## src/rtl/prog_loader_pkg.sv

```systemverilog
// Shared types and constants for the program loader: FSM states, word
// geometry and checksum seed.
package prog_loader_pkg;

  typedef enum logic [2:0] {
    IDLE  = 3'd0,
    COUNT = 3'd1,
    DATA  = 3'd2,
    CHECK = 3'd3,
    DONE  = 3'd4,
    ERR   = 3'd5
  } state_t;

  localparam int         BYTES_PER_WORD = 4;
  localparam logic [7:0] CHK_SEED       = 8'h00;

endpackage

```

## src/rtl/byte_word_packer.sv

```systemverilog
// Packs bytes MSB-first into 32-bit words; presents each completed word with
// a one-cycle valid strobe in the cycle after its last byte is accepted.
module byte_word_packer
  import prog_loader_pkg::*;
(
  input  logic        clk,
  input  logic        rst,
  input  logic        i_clr,
  input  logic        i_valid,
  input  logic [7:0]  i_byte,
  output logic        o_last,
  output logic        o_word_valid,
  output logic [31:0] o_word
);

  logic [1:0]  r_idx;
  logic [31:0] r_shift;
  logic [31:0] r_word;
  logic        r_word_valid;
  logic [31:0] w_shift_next;

  assign w_shift_next = {r_shift[23:0], i_byte};
  assign o_last       = (r_idx == 2'(BYTES_PER_WORD - 1));
  assign o_word_valid = r_word_valid;
  assign o_word       = r_word;

  // Output word is captured separately so the shifter can start on the next
  // word while this one is still being written.
  always_ff @(posedge clk) begin
    if (rst || i_clr) begin
      r_idx        <= 2'd0;
      r_shift      <= 32'd0;
      r_word       <= 32'd0;
      r_word_valid <= 1'b0;
    end else begin
      r_word_valid <= 1'b0;
      if (i_valid) begin
        r_shift <= w_shift_next;
        r_idx   <= r_idx + 2'd1;
        if (o_last) begin
          r_word       <= w_shift_next;
          r_word_valid <= 1'b1;
        end
      end
    end
  end

endmodule

```

## src/rtl/prog_loader.sv

```systemverilog
// Framed byte-stream loader for the instruction memory: COUNT, N packed
// words, XOR CHECK byte; releases cpu_hold only after a verified image.
module prog_loader
  import prog_loader_pkg::*;
#(
  parameter int ADDR_W = 5
) (
  input  logic              clk,
  input  logic              rst,
  input  logic              start,
  input  logic              in_valid,
  input  logic [7:0]        in_data,
  output logic              in_ready,
  output logic              imem_we,
  output logic [ADDR_W-1:0] imem_addr,
  output logic [31:0]       imem_wdata,
  output logic              cpu_hold,
  output logic              done,
  output logic              error
);

  localparam int DEPTH = 2 ** ADDR_W;

  state_t            r_state;
  logic              r_in_ready;
  logic              r_done;
  logic              r_error;
  logic              r_hold;
  logic [7:0]        r_xor;
  logic [ADDR_W:0]   r_n;
  logic [ADDR_W:0]   r_words;
  logic [ADDR_W-1:0] r_addr;

  logic              w_xfer;
  logic              w_start_ok;
  logic              w_pack_valid;
  logic              w_last;
  logic              w_word_valid;
  logic [31:0]       w_word;
  logic              w_count_bad;

  assign w_xfer       = in_valid && r_in_ready;
  assign w_start_ok   = start && (r_state == IDLE || r_state == DONE || r_state == ERR);
  assign w_pack_valid = w_xfer && (r_state == DATA);
  assign w_count_bad  = (in_data == 8'd0) || ({24'd0, in_data} > 32'(DEPTH));

  byte_word_packer u_packer (
    .clk          (clk),
    .rst          (rst),
    .i_clr        (w_start_ok),
    .i_valid      (w_pack_valid),
    .i_byte       (in_data),
    .o_last       (w_last),
    .o_word_valid (w_word_valid),
    .o_word       (w_word)
  );

  assign in_ready   = r_in_ready;
  assign imem_we    = w_word_valid;
  assign imem_addr  = r_addr;
  assign imem_wdata = w_word;
  assign cpu_hold   = r_hold;
  assign done       = r_done;
  assign error      = r_error;

  always_ff @(posedge clk) begin
    if (rst) begin
      r_state    <= IDLE;
      r_in_ready <= 1'b0;
      r_done     <= 1'b0;
      r_error    <= 1'b0;
      r_hold     <= 1'b1;
      r_xor      <= CHK_SEED;
      r_n        <= '0;
      r_words    <= '0;
      r_addr     <= '0;
    end else begin
      if (w_word_valid)
        r_addr <= r_addr + 1'b1;
      case (r_state)
        IDLE, DONE, ERR: begin
          if (start) begin
            r_state    <= COUNT;
            r_in_ready <= 1'b1;
            r_done     <= 1'b0;
            r_error    <= 1'b0;
            r_hold     <= 1'b1;
            r_xor      <= CHK_SEED;
            r_words    <= '0;
            r_addr     <= '0;
          end
        end
        COUNT: begin
          if (w_xfer) begin
            r_xor <= r_xor ^ in_data;
            if (w_count_bad) begin
              r_state    <= ERR;
              r_in_ready <= 1'b0;
              r_error    <= 1'b1;
            end else begin
              r_n     <= (ADDR_W + 1)'(in_data);
              r_state <= DATA;
            end
          end
        end
        // Leave DATA as the last byte of the last word is accepted, so the
        // CHECK byte can land during that word's write cycle.
        DATA: begin
          if (w_xfer) begin
            r_xor <= r_xor ^ in_data;
            if (w_last) begin
              r_words <= r_words + 1'b1;
              if (r_words == r_n - 1'b1)
                r_state <= CHECK;
            end
          end
        end
        CHECK: begin
          if (w_xfer) begin
            r_in_ready <= 1'b0;
            if (in_data == r_xor) begin
              r_state <= DONE;
              r_done  <= 1'b1;
              r_hold  <= 1'b0;
            end else begin
              r_state <= ERR;
              r_error <= 1'b1;
            end
          end
        end
        default: begin
          r_state    <= IDLE;
          r_in_ready <= 1'b0;
        end
      endcase
    end
  end

endmodule
```

## config.mk

```make
export PLATFORM = ihp-sg13g2
export DESIGN_NAME = prog_loader
export DESIGN_NICKNAME = d
export VERILOG_FILES = /design/src/rtl/prog_loader_pkg.sv /design/src/rtl/byte_word_packer.sv /design/src/rtl/prog_loader.sv
export SDC_FILE = /design/constraint.sdc
export NUM_CORES = 1
export LEC_CHECK = 0
export ABC_AREA = 1
export BUFFER_PORTS_ARGS = -buffer_cell sg13g2_buf_2
export CAP_MARGIN = 20
export CORE_ASPECT_RATIO = 1.2
export CORE_MARGIN = 20
export CORE_UTILIZATION = 25
export CTS_CLUSTER_SIZE = 5
export DETAILED_ROUTE_END_ITERATION = 8
export PLACE_DENSITY = 0.49
export SYNTH_ARGS = -nofsm -noshare
export SYNTH_HDL_FRONTEND = slang
export SYNTH_SLANG_ARGS = --single-unit
```

## constraint.sdc

```tcl
create_clock -name clk -period 1.5 [get_ports clk]
set_clock_uncertainty 0.05 [all_clocks]
set_input_delay 0.075 -clock clk [delete_from_list [all_inputs] [get_ports clk]]
set_output_delay 0.075 -clock clk [all_outputs]
set_load 0.005 [all_outputs]
```

==> results.cfg, run 1 <==
[cells_and_area]
final_cell_mix = nand2_1 (111), dfrbpq_1 (91), tiehi (91)
seq_area_mm2 = 0.00446
syn2layout_area_growth_pct = 28.5
layout.nets = 664
n_fill_cell = 1983
drive_gt1_share_pct = 14.2
multi_input_area_mm2 = 0.00264
layout_commonest_cell = nand2_1
antenna_cells = 0

[drt]
wl_per_cell_um = 22.2
routed_wirelength_um = 14600
metal4_length_um = 59
wl_metal3_um = 6430
viasPerCell = 5.01
ant_nets = 0
drt_iter0_drc = 86
detailroute.via_count = 3279
wl_metal2_um = 8080
drc = 0
firstDrtPassIters = 4

[power]
powerDensity_mw_per_mm2 = 695
p_leak_nw = 1260
peakVddDrop_uv = 12900
p_total_mw = 6.77

[hold_path]
hold_path.class = in2reg
whs_path_depth = 4

[timing]
fin_hold_ws_ns = 0.0481
setup_viol = 0
hold_viol_final = 0
fin_crit_sh_pct = 90.8
min_period_ns = 1.36
fin_setup_tns_ns = 0
finalMaxSlewViolations = 0
worstMarginPinSlew_ns = 0.208
slew_headroom_pct = 91.7
grt_setup_unrepaired = yes
max_freq_mhz = 734
drv_fanout = 1

[worst_setup_path]
cp_cell_sequence = nor2_1, nand4_1, xnor2_1, nor2b_1, nand2_1, nand2_1, nand2_1, nor2b_1
crit_top_cell = nand2_1
slowest_delay_ns = 0.22
arrival_ns = 1.50
cp.required_ns = 1.63
cp.depth = 8
crit_type = reg2reg
cp_max_fo = 4
end_kind = flip-flop
slowest_stage = nand4_1
path_buf_inv = 0
cp_top_family = simple AND/OR/NAND/NOR gates
startpoint_type = flip-flop
reg2regPathDepth = 8

[yosys]
synth_seq_cells = 91
syn_inst = 466
yosysWarnings = 1
yosysTopAreaCellShare_pct = 58.8
netlist_top_cells_area = dfrbpq_1 (59%), nand2_1 (11%), o21ai_1 (6.7%)
synth.largest_area_cell = dfrbpq_1
mappedNetlistArea_mm2 = 0.00758
netlist-cell-type-count = 26
avgSynthCellArea_um2 = 16.3
yosysSeqAreaShare_pct = 58.8

[global_routing]
grt-ovfl-total = 0
grt.total_usage_pct = 4.47
antenna_found_initial = 0
grt_pass1_vias = 3565
grt_pass1_wl_um = 23200
grt_max_degree = 17

[floorplan]
die_w_um = 199
start_util_pct = 25.8
tap_cells = 0
coreArea_mm2 = 0.0293
io_pins = 54
die_y_um = 231
dieArea_mm2 = 0.0459
placementRows = 49

[placed_design]
io_buffer_count = 53
hpwl_um = 11500
routabilityCongestion = 0.486

[outcome]
status = finished, violations left
violations = max-fanout violations

[clocking]
cts_tree = done
clock_latency_ns = 0.30
clock_path_buffers = 2
numClockSinks = 91
clk_pin_slew_ns = 0.03
htreeDepth = 4
cts_root_buffer = buf_8
cts_buffers = 17

[flow_run]
cap_viol_max_count = 0
cell usage after synthesis:
cell type,n
tiehi,1
nand2_2,1
nor2b_1,6
buf_4,1
and2_1,2
inv_4,2
nor2_1,30
inv_1,49
nor3_1,9
nand2_1,112
nor2_2,6
o21ai_1,56
xor2_1,6
nor3_2,2
nand3_1,13
dfrbpq_1,91
inv_2,3
a21oi_1,43
buf_2,2
buf_8,3
nand4_1,1
xnor2_1,10
and3_1,2
nand2b_1,5
a21oi_2,1
buf_1,9
through the flow:
stage,utilization (%),setup WS (ns),instances,area (um2)
after global routing,33.2,-0.0135,655,9740
after CTS,33.2,0.0529,654,9730
after floorplan,-,0.278,556,8240
after detailed placement,30.0,0.0687,623,8800
after global placement,30.0,0.0525,623,8800
final,33.2,0.138,655,9740
per-layer routing:
layer	part of all wire (%)	track usage (%)
Metal3	44	7.22
Metal5	0	0
Metal4	0.41	0
Metal2	55	11.0
layout make-up:
class                   count  area share (%)
tie cells                  91            6.78
multi-input cells         305            27.1
flip-flops and latches     91            45.8
repair buffers             92            9.17
clock buffers              17            7.69
clock inverters             5           0.279
inverters                  54            3.19
power by group:
part	switching [mW]	total, mW	internal, mW
registers	0.0663	3.54	3.48
logic	0.544	0.854	0.310
clock network	0.769	2.38	1.61
registers in the layout, summed over array words and instances, names as in the netlist:
register,count
in_ready,1
done,1
u_packer.r_shift,24
cpu_hold,1
u_packer.o_word_valid,1
u_packer.o_word,32
r_n,6
r_state,3
r_words,6
imem_addr,5
error,1
r_xor,8
u_packer.r_idx,2
worst paths after layout:
kind	slack, ns	startpoint	to
worst min register to register	0.24	r_words[2]	r_words[2]
worst max-delay path	0.14	r_n[1]	r_state[2]
worst max register to register	0.14	r_n[1]	r_state[2]
worst min-delay path	0.05	in_data[2]	r_n[2]
cells by family after synthesis:
family / after synthesis / synth area share (%)
and+or+nand+nor: 189 / 19.7
AOI/OAI and AO/OA: 100 / 12.0
DFF: 91 / 58.8
buffers and inverters: 69 / 6.32
xor gates and xnor gates: 16 / 3.06
other: 1 / 0.0957
repair_timing:
action,CTS,global route
setup buffers,0,1
endpoints found under the hold margin,19,0
setup endpoints to repair,0,31
hold buffers,9,0
gates resized for setup,0,2
worst register-to-register path, stage by stage (launching register included):
cell      delay (ns)
dfrbpq_1        0.21
nor2_1          0.17
nand4_1         0.22
xnor2_1         0.11
nor2b_1         0.13
nand2_1         0.15
nand2_1         0.08
nand2_1         0.05
nor2b_1         0.07
No activity file was read; power rests on OpenSTA's default activity.
==> run 2: changes to the inputs <==
--- a/config.mk
+++ b/config.mk
@@ -9,11 +9,10 @@
 export BUFFER_PORTS_ARGS = -buffer_cell sg13g2_buf_2
 export CAP_MARGIN = 20
 export CORE_ASPECT_RATIO = 1.2
-export CORE_MARGIN = 20
 export CORE_UTILIZATION = 25
 export CTS_CLUSTER_SIZE = 5
 export DETAILED_ROUTE_END_ITERATION = 8
-export PLACE_DENSITY = 0.49
+export PLACE_DENSITY = 0.51
 export SYNTH_ARGS = -nofsm -noshare
 export SYNTH_HDL_FRONTEND = slang
 export SYNTH_SLANG_ARGS = --single-unit
==> constraint.sdc (replaced) <==
create_clock -name clk -period 1.1 [get_ports clk]
set_clock_uncertainty 0.05 [all_clocks]
set_input_delay 0.055 -clock clk [delete_from_list [all_inputs] [get_ports clk]]
set_output_delay 0.055 -clock clk [all_outputs]
set_load 0.005 [all_outputs]
==> results.cfg, run 2 (synthesis gave the netlist of run 1 again) <==
[floorplan]
dieArea_mm2 = 0.0438
die_y_um = 226
io_pins = 54
die_w_um = 194
placementRows = 50
start_util_pct = 25.3
tap_cells = 0
coreArea_mm2 = 0.0299

[timing]
hold_viol_final = 0
drv_fanout = 1
fin_hold_ws_ns = 0.0329
grt_setup_unrepaired = yes
max_freq_mhz = 843
setup_viol = 79
min_period_ns = 1.19
finalWorstSetupSlack_ns = -0.0858
fin_crit_sh_pct = 108
slew_headroom_pct = 92.6
fin_setup_tns_ns = -3.39
finalMaxSlewViolations = 0
worstMarginPinSlew_ns = 0.185

[clocking]
clock_path_buffers = 2
numClockSinks = 91
htreeDepth = 4
cts_buffers = 17
cts_tree = done
cts_root_buffer = buf_8
clock_latency_ns = 0.30
clk_pin_slew_ns = 0.03

[global_routing]
grt_pass1_vias = 3706
antenna_found_initial = 0
grt_pass1_wl_um = 23900
grt_max_degree = 17
grt.total_usage_pct = 4.83
grt-ovfl-total = 0

[drt]
wl_metal2_um = 9230
drc = 0
viasPerCell = 4.80
firstDrtPassIters = 4
detailroute.via_count = 3567
wl_metal3_um = 6250
wl_per_cell_um = 21.1
drt_iter0_drc = 105
ant_nets = 0
routed_wirelength_um = 15700
metal4_length_um = 191

[worst_setup_path]
arrival_ns = 1.30
slowest_stage = dfrbpq_2
slowest_delay_ns = 0.20
cp_cell_sequence = inv_4, nor2_2, nor2_2, nand2_2, inv_2, nor2_2, inv_4, nor2_2, buf_8, inv_8, buf_8, o21ai_1
r2r_end = u_packer.o_word[21]
cp_max_fo = 8
reg2regPathDepth = 12
cp.required_ns = 1.22
reg2reg_from = r_state[0]
crit_top_cell = nor2_2
startpoint_type = flip-flop
end_kind = flip-flop
crit_type = reg2reg
reg2reg_slack_ns = -0.09

[hold_path]
holdCritStartpoint = in_data[5]
hold_end = r_xor[5]
hold_path.class = in2reg
whs_path_depth = 4

[cells_and_area]
n_fill_cell = 1939
layout.nets = 742
antenna_cells = 0
drive_gt1_share_pct = 30.0
largest_register_ffs = 32
final_cell_mix = tiehi (91), dfrbpq_1 (89), buf_1 (71)
layout_commonest_cell = tiehi
syn2layout_area_growth_pct = 50.2

[power]
p_total_mw = 10.1
powerDensity_mw_per_mm2 = 885
peakVddDrop_uv = 15400
p_leak_nw = 1220

[outcome]
status = finished, violations left
violations = max-fanout violations, negative setup slack

[placed_design]
io_buffer_count = 53
routabilityCongestion = 0.482
hpwl_um = 11700

[flow_run]
cap_viol_max_count = 0
-- run 2: how the worst max path moves through the flow --
stage | end | start | slack, ns
global route | u_packer.o_word[22] | r_state[0] | -0.21
global placement | r_state[2] | r_n[0] | -0.06
finish | u_packer.o_word[21] | r_state[0] | -0.09
floorplan | u_packer.o_word[18] | r_state[0] | -0.10
detailed placement | r_state[2] | r_n[0] | -0.13
CTS | u_packer.o_word[21] | r_state[0] | -0.08
-- run 2: worst max-delay path: cells and delay by family, from the launching register on --
kind                   cells  cell delay [ns]
flip-flops                 1             0.20
AND/OR/NAND/NOR            5             0.37
buffers and inverters      6             0.34
AO/OA/AOI/OAI              1             0.08
-- run 2: stage by stage --
stage	worst slack (ns)	area (um2)	util, %	cells
2_1_floorplan	-0.105	8300	-	556
3_3_place_gp	-0.0565	9290	31.0	669
3_5_place_dp	-0.131	9290	31.0	669
4_1_cts	-0.0765	10600	35.3	724
5_1_grt	-0.211	11400	38.0	743
6_report	-0.0858	11400	38.0	743
-- run 2: cell type report --
type	count	area (um2)	area share, %
flip-flops and latches	91	4460	39.2
multi-input cells	305	2990	26.3
repair buffers	170	2080	18.3
clock buffers	27	822	7.22
tie cells	91	660	5.80
inverters	54	343	3.01
clock inverters	5	27.2	0.239
-- run 2: power breakdown --
part / internal [mW] / switching (mW) / total [mW]
combinational: 0.895 / 0.975 / 1.87
sequential: 4.75 / 0.0818 / 4.83
clock: 2.29 / 1.08 / 3.38
total: 7.93 / 2.14 / 10.1
-- run 2: what timing repair did --
item | CTS | global route
gates resized for setup | 33 | 108
endpoints found under the hold margin | 19 | 2
pin swaps | 12 | 32
endpoints found under the setup margin | 68 | 91
setup buffers | 14 | 21
hold buffers | 9 | 1
-- run 2: per-layer routing --
metal | track usage [%] | part of all wire (%) | up-vias
Metal4 | 0 | 1.2 | 0
Metal5 | 0 | 0 | -
Metal3 | 7.24 | 40 | 34
Metal2 | 12.6 | 59 | 1515
Metal1 | - | - | 2018
